$ cat src/rtl/zero_crossing_detector.sv
// Registered first difference, hysteresis crossing pulses and windowed crossing count; latency 1 cycle.
// No backpressure: every cycle with sample_en=1 is consumed, and all state holds while sample_en=0.
module zero_crossing_detector #(
    parameter int WIDTH       = 4,
    parameter int HYST        = 1,
    parameter int WINDOW      = 1024,
    parameter int COUNT_WIDTH = 8
) (
    input  logic                   clk,
    input  logic                   rst,
    input  logic                   sample_en,
    input  logic [WIDTH-1:0]       current_value,
    input  logic [WIDTH-1:0]       previous_value,
    output logic [WIDTH:0]         delta,
    output logic                   delta_valid,
    output logic                   rising,
    output logic                   falling,
    output logic [COUNT_WIDTH-1:0] crossings,
    output logic                   crossings_valid,
    output logic                   saturated
);

    localparam int CW = $clog2(WINDOW);
    localparam logic [CW-1:0] WIN_LAST = CW'(WINDOW - 1);
    localparam logic signed [WIDTH:0] HI = (WIDTH+1)'(HYST);
    localparam logic signed [WIDTH:0] LO = (WIDTH+1)'(-HYST);

    typedef enum logic [1:0] {
        S_UNKNOWN = 2'd0,
        S_POS     = 2'd1,
        S_NEG     = 2'd2
    } sign_t;

    sign_t state, state_nxt;
    logic  rise_nxt, fall_nxt;

    logic signed [WIDTH:0] cur_ext, prev_ext, diff;
    logic                  above, below;

    logic [CW-1:0]          win;
    logic [COUNT_WIDTH-1:0] acc, acc_nxt;
    logic                   ovf, ovf_nxt;
    logic                   crossing, acc_max, win_end;

    // Sign extension to WIDTH+1 keeps the difference free of overflow.
    assign cur_ext  = {current_value[WIDTH-1], current_value};
    assign prev_ext = {previous_value[WIDTH-1], previous_value};
    assign diff     = cur_ext - prev_ext;
    assign above    = (cur_ext >= HI);
    assign below    = (cur_ext <= LO);

    always_ff @(posedge clk) begin
        if (rst) begin
            state <= S_UNKNOWN;
        end else begin
            state <= state_nxt;
        end
    end

    always_comb begin
        state_nxt = state;
        rise_nxt  = 1'b0;
        fall_nxt  = 1'b0;
        if (sample_en) begin
            case (state)
                S_UNKNOWN: begin
                    if (above) begin
                        state_nxt = S_POS;
                    end else if (below) begin
                        state_nxt = S_NEG;
                    end
                end
                S_POS: begin
                    if (below) begin
                        state_nxt = S_NEG;
                        fall_nxt  = 1'b1;
                    end
                end
                S_NEG: begin
                    if (above) begin
                        state_nxt = S_POS;
                        rise_nxt  = 1'b1;
                    end
                end
                default: state_nxt = S_UNKNOWN;
            endcase
        end
    end

    // Saturating accumulate; an increment attempted at the maximum marks overflow.
    always_comb begin
        crossing = rise_nxt | fall_nxt;
        acc_max  = &acc;
        acc_nxt  = acc;
        ovf_nxt  = ovf;
        if (crossing) begin
            if (acc_max) begin
                ovf_nxt = 1'b1;
            end else begin
                acc_nxt = acc + 1'b1;
            end
        end
        win_end = (win == WIN_LAST);
    end

    always_ff @(posedge clk) begin
        if (rst) begin
            delta           <= '0;
            delta_valid     <= 1'b0;
            rising          <= 1'b0;
            falling         <= 1'b0;
            crossings       <= '0;
            crossings_valid <= 1'b0;
            saturated       <= 1'b0;
            win             <= '0;
            acc             <= '0;
            ovf             <= 1'b0;
        end else begin
            delta_valid     <= sample_en;
            rising          <= rise_nxt;
            falling         <= fall_nxt;
            crossings_valid <= 1'b0;
            if (sample_en) begin
                delta <= diff;
                if (win_end) begin
                    crossings       <= acc_nxt;
                    saturated       <= ovf_nxt;
                    crossings_valid <= 1'b1;
                    acc             <= '0;
                    ovf             <= 1'b0;
                    win             <= '0;
                end else begin
                    acc <= acc_nxt;
                    ovf <= ovf_nxt;
                    win <= win + 1'b1;
                end
            end
        end
    end

endmodule

$ cat config.mk
export PLATFORM = asap7
export DESIGN_NAME = zero_crossing_detector
export DESIGN_NICKNAME = d
export VERILOG_FILES = /design/src/rtl/zero_crossing_detector.sv
export SDC_FILE = /design/constraint.sdc
export NUM_CORES = 1
export LEC_CHECK = 0
export ABC_CLOCK_PERIOD_IN_PS = 330
export BUFFER_PORTS_ARGS = -buffer_cell BUFx2_ASAP7_75t_R
export CAP_MARGIN = 15
export CELL_PAD_IN_SITES_DETAIL_PLACEMENT = 1
export CELL_PAD_IN_SITES_GLOBAL_PLACEMENT = 2
export CORE_MARGIN = 2
export CORE_UTILIZATION = 38
export CORNER = TC
export DETAILED_ROUTE_END_ITERATION = 16
export GPL_TIMING_DRIVEN = 0
export PLACE_DENSITY_LB_ADDON = 0.1
export SLEW_MARGIN = 30
export SYNTH_ARGS = -nofsm -noshare
export SYNTH_HDL_FRONTEND = slang
export SYNTH_SLANG_ARGS = --single-unit
$ cat constraint.sdc
# times in ps, capacitances in fF
create_clock -name clk -period 330 [get_ports clk]
set_clock_uncertainty 10 [all_clocks]
set_input_delay 16.5 -clock clk [delete_from_list [all_inputs] [get_ports clk]]
set_output_delay 16.5 -clock clk [all_outputs]
set_load 2 [all_outputs]
==> results of run 1 <==
==> stage by stage <==
stage               power [mW]  utilization  worst slack, ps  hold WS, ps  cell area [um2]
floorplan                0.172            -             38.4         30.6             27.4
global placement         0.179        0.455             26.0         39.1             31.0
detailed placement       0.180        0.455             23.4         39.8             31.0
CTS                      0.253        0.474             21.7         1.91             32.4
global route             0.257        0.474             12.0         1.01             32.4
finish                   0.250        0.474             23.1         4.11             32.4
==> path summary, 6_finish.rpt <==
path,startpoint,to,slack (ps),cells past startpoint
worst min-delay path,sample_en,state[1],4,4
worst max-delay path,win[2],crossings[2],23,6
worst max register to register,win[2],crossings[2],23,6
worst min register to register,crossings[7],crossings[7],42,1
==> worst reg2reg max path, delay by kind of cell, from the launching register on <==
kind,cells,stage delay [ps]
AO/OA/AOI/OAI,2,57
buffers and inverters,1,25
flip-flops,1,71
AND/OR/NAND/NOR,3,135
==> logic make-up (layout without fill, tap and decap cells) <==
family,after synthesis,count (layout),synth area share
compound gates,49,49,0.219
xor+xnor,9,9,0.0527
fa+ha+maj,3,3,0.0224
buf+inv,42,85,0.0841
flops,39,39,0.415
simple gates,61,61,0.206
==> routing by layer <==
layer  part of all wire  vias to the layer above
M5                0.027                        0
M1                    -                      770
M7                    0                        -
M3                 0.49                       84
M2                 0.39                     1048
M6                    0                        0
M4                0.083                       19
==> power by group through the flow <==
stage	Clock [mW]	Combinational (mW)	Sequential (mW)
2_1_floorplan	0	0.0212	0.151
3_3_place_gp	0	0.0281	0.151
3_5_place_dp	0	0.0286	0.151
4_1_cts	0.0769	0.0307	0.145
5_1_grt	0.0800	0.0321	0.145
6_report	0.0748	0.0303	0.145
==> flip-flops by register name, indices dropped and copies added, names as in the netlist, 2 cells and up <==
name,flops
acc,8
crossings,8
delta,5
state,2
win,10
==> area by class of cell <==
class	count	area share
inverter	32	0.0437
sequential	39	0.352
clock buffer	8	0.0207
multi-input combinational	122	0.424
buffer	10	0.0275
timing repair buffer	35	0.0789
tap	60	0.0541
==> cell usage in the layout, fill, tap and decap left out, drive strengths merged, types with 6 or more instances in the layout <==
cell type,instances
DFFHQN,39
XOR2,8
BUF,53
OA211,7
AO21,8
AND3,9
AND2,9
INV,32
OR3,17
OA21,6
NAND2,9
OAI21,11
==> flow_results.org, run 1 <==
** Logic synthesis
- After synthesis, the share of flip-flops with an asynchronous set or reset is 0.
- Sorting the synthesized cells by how often they occur yields 39 x DFFHQNx1, 31 x INVx1, 17 x OR3x1.
- Most area-consuming cells after synthesis :: DFFHQNx1 42%, OR3x1 5.4%, INVx1 5.0%
- Portion of synthesized cell area occupied by the leading cell type :: 0.415
- In the synthesized netlist the dominant register cell turns out to be DFFHQNx1.
- Cell variety after synth :: 31
- Yosys instantiated no cell more often than DFFHQNx1.
- Synth Register Bits :: 39
- Area leader, netlist :: DFFHQNx1
- Of the synthesized area, sequential elements account for 0.415.
- Number of warnings reported in the yosys synthesis log :: 1
- Syn_nets :: 217
- Synthesis produced between 200 and 250 cells.
- Average size of a mapped cell :: approximately 0.13 um2
- The cell area that synthesis handed to floorplanning was about 27 um2.

** Clock tree
- After clock tree synthesis, the flow added hold-fix buffers numbering 9.
- Counting the buffers created by CTS gives 5.
- The later pin in the worst-skew pair is clocked with a latency of between 50 and 60 ps.
- After clock tree synthesis, the setup repair step added 0 buffers.
- TritonCTS built the clock tree.
- Post-CTS repair changed the size of 0 cells.
- Clock transition at the registers of the reported paths :: 34 ps
- Clock sink count :: 39
- The cell sitting at the root of the clock tree is a BUFx2.
- Number of H-tree levels :: 2
- Largest buffer count on any clock path :: 2

** Pwr
- For this design the static power due to leakage is 27.5 nW.
- Switching component of the power :: about 0.064 mW
- Across the VDD grid, the largest voltage drop is approximately 1800 uV.
- Seq pwr share :: 0.580
- Of the total power, combinational logic draws 0.121.
- Pwr/cell area :: between 7000 and 8000 mW/mm2
- The share of total power dissipated in the clock network is 0.299.
- Cell internal power was estimated by the tool at around 0.19 mW.
- Of the total power, the share spent switching nets is 0.255.

** Placed design
- Detailed Place HPWL :: 432 um
- At the end of routability-driven placement, the weighted congestion stood at roughly 0.56.
- Cell total after placement :: slightly below 300
- Number of buffer cells added on primary ports :: 26

** Setup path
- The slowest stage of the critical path is the DFFHQNx1 cell.
- Crit-path leading delay family :: simple AND/OR/NAND/NOR gates
- Crit path DAT :: about 340 ps
- The worst setup path is captured at a flop.
- Traced cell by cell, the critical path runs through OR4x1 -> OR5x1 -> BUFx6f -> OR3x1 -> AOI211x1 -> AO221x1.
- Worst EP required :: between 300 and 400 ps
- Classification of the worst setup path :: reg2reg
- Critical path buffer and inverter count :: 1
- The largest single stage delay on the critical path is ~71 ps.
- Startpoint types :: flop
- Largest fanout of any net on the critical path :: 9

** Global routing
- Pin count of the biggest net entering global routing :: 12
- Across every metal layer, demand over resource in global routing totals 0.0458.
- M3 Resource Use GR :: 0.0925
- Busiest grt layer :: M3
- M2 Resource Use GR :: 0.0925
- In the global route stage, M4 resource usage came out at 0.0224.
- The number of global-route vias before repair is 1,910.
- The first global-routing pass estimated 905 um of wire.
- The total overflow left after global routing is 0.

** STA
- Crit path time final :: 307 ps
- Of the available clock period, the critical path in the final layout requires 0.930.
- The count of final max-slew check failures was 0.
- Setup repair after global routing left no endpoint under its margin.
- Final setup TNS :: 0 ps
- Max-slew headroom :: 0.821
- Total setup violations reported at the end of the flow :: 0
- For the pin with the worst max-slew slack, the measured transition is 57.4 ps.
- Maximum clock rate :: 3.26 GHz
- Endpoints failing hold :: 0

** Floorplanning
- Site row count :: 30
- From bottom edge to top edge, the die measures about 12 um.
- Die Outline Area :: approximately 160 um2
- Starting utilization of the core area :: 0.401
- In this run the count of I/O pins placed on the die edge is 29.
- Die Span X :: ~12 um
- Core region area :: approximately 68 um2

** Final layout
- Post-synthesis to final-layout area growth :: 18.2%
- Total area of multi-input combinational cells :: approximately 14 um2
- Counting the fill cells in the layout gives between 400 and 500.
- 0 antenna diodes ended up in the layout.
- Area taken by flip-flops and latches :: about 11 um2
- Number of cells in the finished layout apart from fillers :: just over 300
- The net count of the finished layout is approximately 260.
- Of the cells placed in the final design, the portion with a size suffix greater than 1 is 0.366.

** Routing
- Total wirelength of the detailed-routed design :: roughly 570 um
- Total length of routed M3 wires :: roughly 280 um
- Drt drc :: 0
- After detailed routing, the M4 layer carries 47 um of wire.
- The first detailed-routing pass took 4 iterations.
- After the first detailed-routing iteration, the DRC count stood at 79.
- Post-detailed-route count of antenna-violating nets :: 0
- Via/cell ratio :: about 6.3
- DRT M2 WL :: 223 um
- Via count :: 1,921
- Per-cell routed wire length :: 1.85 um

** Min path
- Class of the tightest hold or removal check :: in2reg

** Run status
- The run finished with clean final reports.

** Job
- Max Cap Viol :: 0
Note: power is estimated with default switching activity, not from simulation.
==> run 2: changes to the inputs <==
- GPL_ROUTABILITY_DRIVEN: default -> 1
- REMOVE_ABC_BUFFERS: default -> 1
==> flow_results.org, run 2 (same netlist as run 1, synthesis figures left out) <==
** Run status
- Result of the run :: complete, no violations

** Setup path
- Crit path max-delay cell type :: OR5x2
- The arrival time of data at the critical path endpoint was 351 ps (+11 ps).
- The worst setup path is of the reg2reg kind.
- Critical path cell sequence :: OR4x1 -> OR5x2 -> OR3x1 -> AOI211x1 -> AO221x1
- Worst EP required :: 361 ps (-2 ps)
- Nature of the critical path endpoint :: flop
- The worst reg-to-reg path cell count came to 5 (-1).
- Largest fanout of any net on the critical path :: 9 (unchanged)
- STA classifies the critical path startpoint as a flop.
- Worst-case register-to-register setup slack :: 10 ps (-13 ps)
- Critical Path Max Stage Delay :: 77 ps (+6 ps)

** STA
- Final setup TNS :: 0 ps (unchanged)
- The count of final max-slew check failures is 0 (unchanged).
- Setup repair after global routing left no endpoint under its margin.
- The final period demand of the worst path came to 320 ps (+12.8 ps).
- The final worst setup slack is 10.4 ps (-12.8 ps).
- The final critical-path share of the clock period came to 0.969 (+0.0387).
- The number of setup violations in the final report came to 0 (unchanged).
- Maximum clock rate :: 3.13 GHz (-4.0%)
- The pin slew with the least headroom to its limit is 157 ps (+99.7 ps).
- The hold violation count in the final report was 0 (unchanged).
- The worst slew margin relative to its limit is 0.509 (-0.312).

** Routing
- The routed length on M3 came to 261 um (-6.5%).
- DRC marker count from the first detailed-route iteration :: 57 (-28%)
- The via count was 1,826 (-4.9%).
- The highest metal layer carrying signal wires in the routed design is M5.
- The detail-routed via count per cell was 6.17 (-1.7%).
- The total routed wirelength was 529 um (-6.4%).
- Number of iterations in the first detailed-routing pass :: 2 (-2)
- The per-cell routed wire length is 1.79 um (-3.2%).
- Post-detailed-route count of antenna-violating nets :: 0 (unchanged)
- DRT M2 WL :: 217 um (-2.7%)
- Drt drc :: 0 (unchanged)
- The total length of routed M4 wires is 37 um (-21%).

** Pwr
- The total power after layout was 0.283 mW (+13%).
- The static leakage power was 26.8 nW (-2.3%).
- The worst vdd rail ir drop is 2270 uV (+23%).
- Pwr/cell area :: 8860 mW/mm2 (+15%)

** Global routing
- Vias in the first global route :: 1,864 (-2.4%)
- The total congestion overflow is 0 (unchanged).
- The first-pass GRT wire length is 877 um (-3.1%).
- Tot GR Track Use :: 0.0431 (-0.00275)
- The largest net degree at the start of global routing is 24 (+12).

** Final layout
- Flip-flop count of the largest register after layout :: 10 (unchanged)
- The finished layout cell area is 31.9 um2 (-1.4%).
- Relative to the synthesized area, the layout overhead comes to 16.5%.
- Ranked by flip-flop count, first place goes to win.
- The fraction of layout cells with a size suffix above 1 is 0.343 (-0.0226).
- Leaving out fill and tap cells, the most frequent cells in the layout are 41 x BUFx2, 39 x DFFHQNx1, 31 x INVx1.
- Commonest non-fill, non-tap cell in the layout :: BUFx2
- The largest registers in the layout are win (10), acc (8), crossings (8).
- Diode count :: 0 (unchanged)
- The number of nets in the final layout is 249 (-3.9%).

** Floorplanning
- The core region area is 68.2 um2 (unchanged).
- Vertical extent of the die :: 12.5 um (unchanged)
- The number of rows in the core area came to 30 (unchanged).
- The number of top-level pins is 29 (unchanged).
- The area of the die was 156 um2 (unchanged).
- Die Span X :: 12.5 um (unchanged)
- The initial core utilization was 0.401 (unchanged).

** Placed design
- The setup slack after placement came to -16.1 ps (-39.5 ps).
- Detailed Place HPWL :: 407 um (-5.7%)
- Area post-placement :: 30.3 um2 (-2.4%)
- The total of buffers placed on input and output ports came to 28 (+7.7%).
- The weighted congestion at the end of routability-driven global placement came to 0.535 (-5.1%).

** Clock tree
- The insertion delay of the later-clocked pin in the worst-skew pair is 54 ps (about the same).
- The number of clock buffers inserted by TritonCTS came to 5 (unchanged).
- Largest buffer count on any clock path :: 2 (unchanged)
- Root buffer selected by CTS :: BUFx2
- The buffer count from post-CTS setup fixing came to 0 (unchanged).
- The post-CTS clock slew at the launch and capture registers of the worst setup and hold paths was 38 ps (+4 ps).
- Clock sink count :: 39 (unchanged)
- TritonCTS built the clock tree.
- Number of H-tree levels :: 2 (unchanged)

** Min path
- The number of stages on the worst hold path came to 2 (-2).
- The tightest min-delay check is of the in2reg type.

** Job
- Max Cap Viol :: 0 (unchanged)
run 2: changes by cell type in the layout (fill, tap and decap cells not counted), sizes merged:
cell | before | now
BUF | 53 | 43
run 2: layout make-up:
cell class | instances | area (um2)
timing repair buffer | 35 | 2.55
inverter | 32 | 1.41
multi-input combinational | 122 | 13.7
clock buffer | 8 | 1.08
tap | 60 | 1.75
fill | 456 | 36.3
sequential | 39 | 11.4
run 2: worst paths after layout:
check / start / endpoint
hold reg to reg: crossings[7] / crossings[7]
setup / recovery: win[2] / crossings[2]
hold / removal: sample_en / acc[1]
setup reg to reg: win[2] / crossings[2]
run 2: worst max-delay path, delay by kind of cell, from the launching register on:
family / cells / cell delay, ps
AOI/OAI and AO/OA: 2 / 58
DFF: 1 / 71
and+or+nand+nor: 3 / 165
run 2: stage by stage:
stage / hold WS (ps) / cells / util
4_1_cts: 0.463 / 296 / 0.467
6_report: 2.34 / 296 / 0.467
2_1_floorplan: 3.66 / 193 / -
5_1_grt: 3.07 / 296 / 0.467
3_5_place_dp: 39.9 / 281 / 0.444
3_3_place_gp: 40.1 / 281 / 0.444
run 2: metal layers:
metal / vias up / global-route usage
M7: - / 0
M6: 0 / 0
M5: 0 / 0.00960
M4: 16 / 0.0213
M3: 54 / 0.0903
M2: 1006 / 0.0868
M1: 750 / -
run 2: repair_timing:
item                                    CTS  global route
gates resized for setup                   0             1
endpoints found under the setup margin    0             3
hold endpoints to repair                  8             0
hold buffers                              7             0
run 2: where the power goes:
part           total (mW)  internal, mW  switching, mW
clock               0.109        0.0610         0.0482
combinational      0.0281        0.0131         0.0149
sequential          0.145         0.142        0.00287
total               0.283         0.217         0.0660
==> run 3: changes to the inputs <==
- CELL_PAD_IN_SITES_DETAIL_PLACEMENT: 1 -> 0
- CELL_PAD_IN_SITES_GLOBAL_PLACEMENT: 2 -> 1
- CORE_UTILIZATION: 38 -> 45
- RECOVER_POWER: default -> 100
==> flow_results.org, run 3 (same netlist as run 1, synthesis figures left out) <==
** STA
- Total setup violations reported at the end of the flow :: 0 (unchanged)
- Setup repair after global routing left no endpoint under its margin.
- Smallest hold slack :: 6.74 ps (+4.40 ps)
- Final worst path period share :: 0.964 (-0.00454)
- The count of final max-slew check failures came to 0 (unchanged).
- The hold violation count in the final report came to 0 (unchanged).
- The worst slew margin relative to its limit came to 0.522 (+0.0128).
- Transition at the pin with the smallest max-transition slack :: 153 ps (-4.08 ps)
- Maximum clock rate :: 3.14 GHz (+0.47%)
- The final period demand of the worst path was 318 ps (-1.50 ps).

** Clock tree
- Number of H-tree levels :: 2 (unchanged)
- The insertion delay of the later-clocked pin in the worst-skew pair is 54 ps (about the same).
- The clock sink count is 39 (unchanged).
- The number of clock buffers inserted by TritonCTS was 5 (unchanged).
- In this run the clock root is driven by a BUFx2.
- CTS tree :: built
- Setup Buffers After CTS :: 0 (unchanged)
- Clock transition at the registers of the reported paths :: 38 ps (about the same)
- The clock tree buffer depth was 2 (unchanged).

** Setup path
- The critical path in this run is classified as reg2reg.
- Startpoint types :: flop
- Worst EP required :: 361 ps (about the same)
- Largest fanout of any net on the critical path :: 9 (unchanged)
- STA classifies the critical path endpoint as a flop.
- The arrival time of data at the critical path endpoint came to 349 ps (-2 ps).
- The worst reg-to-reg path cell count is 5 (unchanged).

** Routing
- The count of nets left with antenna violations after detail routing is 0 (unchanged).
- Via count :: 1,830 (+0.22%)
- Drt drc :: 0 (unchanged)
- The detailed-routing iteration count for the pre-antenna-repair pass is 3 (+1).
- The total routed wirelength came to 492 um (-7.0%).
- The detail-routed via count per cell was 6.25 (+1.2%).
- The per-cell routed wire length came to 1.68 um (-6.0%).
- The initial DRC count came to 32 (-44%).

** Floorplanning
- Starting utilization of the core area :: 0.469 (+0.0677)
- The vertical die dimension was 11.8 um (-5.5%).
- Site row count :: 28 (-6.7%)
- Core region area :: 58.4 um2 (-14%)
- The horizontal extent of the die is 11.8 um (-5.5%).
- Count of pins on the block boundary :: 29 (unchanged)
- Die Outline Area :: 139 um2 (-11%)

** Pwr
- The power spent charging and discharging nets came to 0.0639 mW (-3.2%).
- Clock power frac :: 0.382 (-0.004)
- Seq pwr share :: 0.518 (+0.004)
- Static power due to leakage :: 26.9 nW (+0.25%)
- Pwr/cell area :: 8810 mW/mm2 (-0.56%)
- Switching share of total power :: 0.228 (-0.00595)
- Int Pwr :: 0.217 mW (about the same)
- Combinational share of power :: 0.100 (about the same)
- The worst vdd rail ir drop came to 2010 uV (-11%).

** Final layout
- Largest registers ranked by flip-flop count :: win (10), acc (8), crossings (8)
- Nets :: 250 (+0.40%)
- Top library cells by usage in the layout, fill and taps aside :: 42 x BUFx2, 39 x DFFHQNx1, 31 x INVx1
- Final std cell area, no fill :: 31.8 um2 (-0.14%)
- The register area was 11.4 um2 (unchanged).
- The number of antenna diodes is 0 (unchanged).
- The area growth from synthesis to layout is 16.3%.
- Commonest non-fill, non-tap cell in the layout :: BUFx2
- Flip-flop count of the largest register after layout :: 10 (unchanged)
- The post-route core utilization was 0.545 (+0.0781).
- The number of fillers in the final layout came to 329 (-28%).
- Total area of multi-input combinational cells :: 13.7 um2 (unchanged)
- Register with the most flip-flops :: win
- Share of post-route cells with drive strength above 1 :: 0.346 (+0.00277)

** Job
- The total of max-cap violations came to 0 (unchanged).

** Placed design
- Detailed Place HPWL :: 369 um (-9.5%)
- The total of buffers placed on input and output ports came to 28 (unchanged).
- The weighted congestion at the end of routability-driven global placement is 0.561 (+4.9%).
- Area post-placement :: 30.2 um2 (-0.39%)

** Global routing
- Leftover overflow at the end of global routing :: 0 (unchanged)
- First-pass GRT wire length :: 808 um (-7.9%)
- The largest net degree at the start of global routing is 24 (unchanged).
- Tot GR Track Use :: 0.0445 (+0.00146)
- The number of global-route vias before repair was 1,718 (-7.8%).

** Run status
- The run finished with clean final reports.

** Min path
- The number of stages on the worst hold path came to 4 (+2).
- Class of the tightest hold or removal check :: in2reg
run 3: layer usage:
layer	global-route usage	up-vias	wire length, um
M1	-	752	-
M2	0.0918	988	197
M3	0.0883	76	232
M4	0.0254	14	49
M5	0.0116	0	12
M6	0	0	0
M7	0	-	0
run 3: what timing repair did:
item                                    in CTS  in global routing
endpoints found under the hold margin        8                  0
endpoints found under the setup margin       0                  4
hold buffers                                 8                  0
resized for setup                            0                  1
run 3: cell type report:
class                   instances  area share
multi-input cells             122       0.431
well taps                      56      0.0513
repair buffers                 36      0.0824
inverters                      32      0.0444
flip-flops and latches         39       0.357
clock buffers                   8      0.0339
run 3: metrics by stage:
| step | setup WS (ps) | instances | power (mW) | setup TNS, ps |
|---|---|---|---|---|
| 6_report | 11.9 | 293 | 0.281 | 0 |
| 5_1_grt | 2.57 | 293 | 0.288 | 0 |
| 4_1_cts | 5.20 | 293 | 0.283 | 0 |
| 3_5_place_dp | -12.2 | 277 | 0.178 | -47.5 |
| 3_3_place_gp | -8.68 | 277 | 0.178 | -30.5 |
| 2_1_floorplan | 27.8 | 193 | 0.169 | 0 |
run 3: final timing paths:
kind,from,to,slack [ps]
setup / recovery,win[2],crossings[2],12
hold / removal,current_value[1],delta[1],7
setup reg to reg,win[2],crossings[2],12
hold reg to reg,crossings[0],crossings[0],41
run 3: power by group through the flow:
stage / Combinational (mW) / Sequential (mW) / Clock, mW
after global placement: 0.0261 / 0.152 / 0
final: 0.0280 / 0.145 / 0.107
after CTS: 0.0283 / 0.145 / 0.109
after global routing: 0.0296 / 0.146 / 0.113
after detailed placement: 0.0264 / 0.152 / 0
after floorplan: 0.0177 / 0.151 / 0
run 3: worst max-delay path, cell delays in order (launching register included):
cell and delay [ps]:
DFFHQNx1 71, OR4x1 49, OR5x2 77, OR3x1 38, AOI211x1 28, AO221x1 30
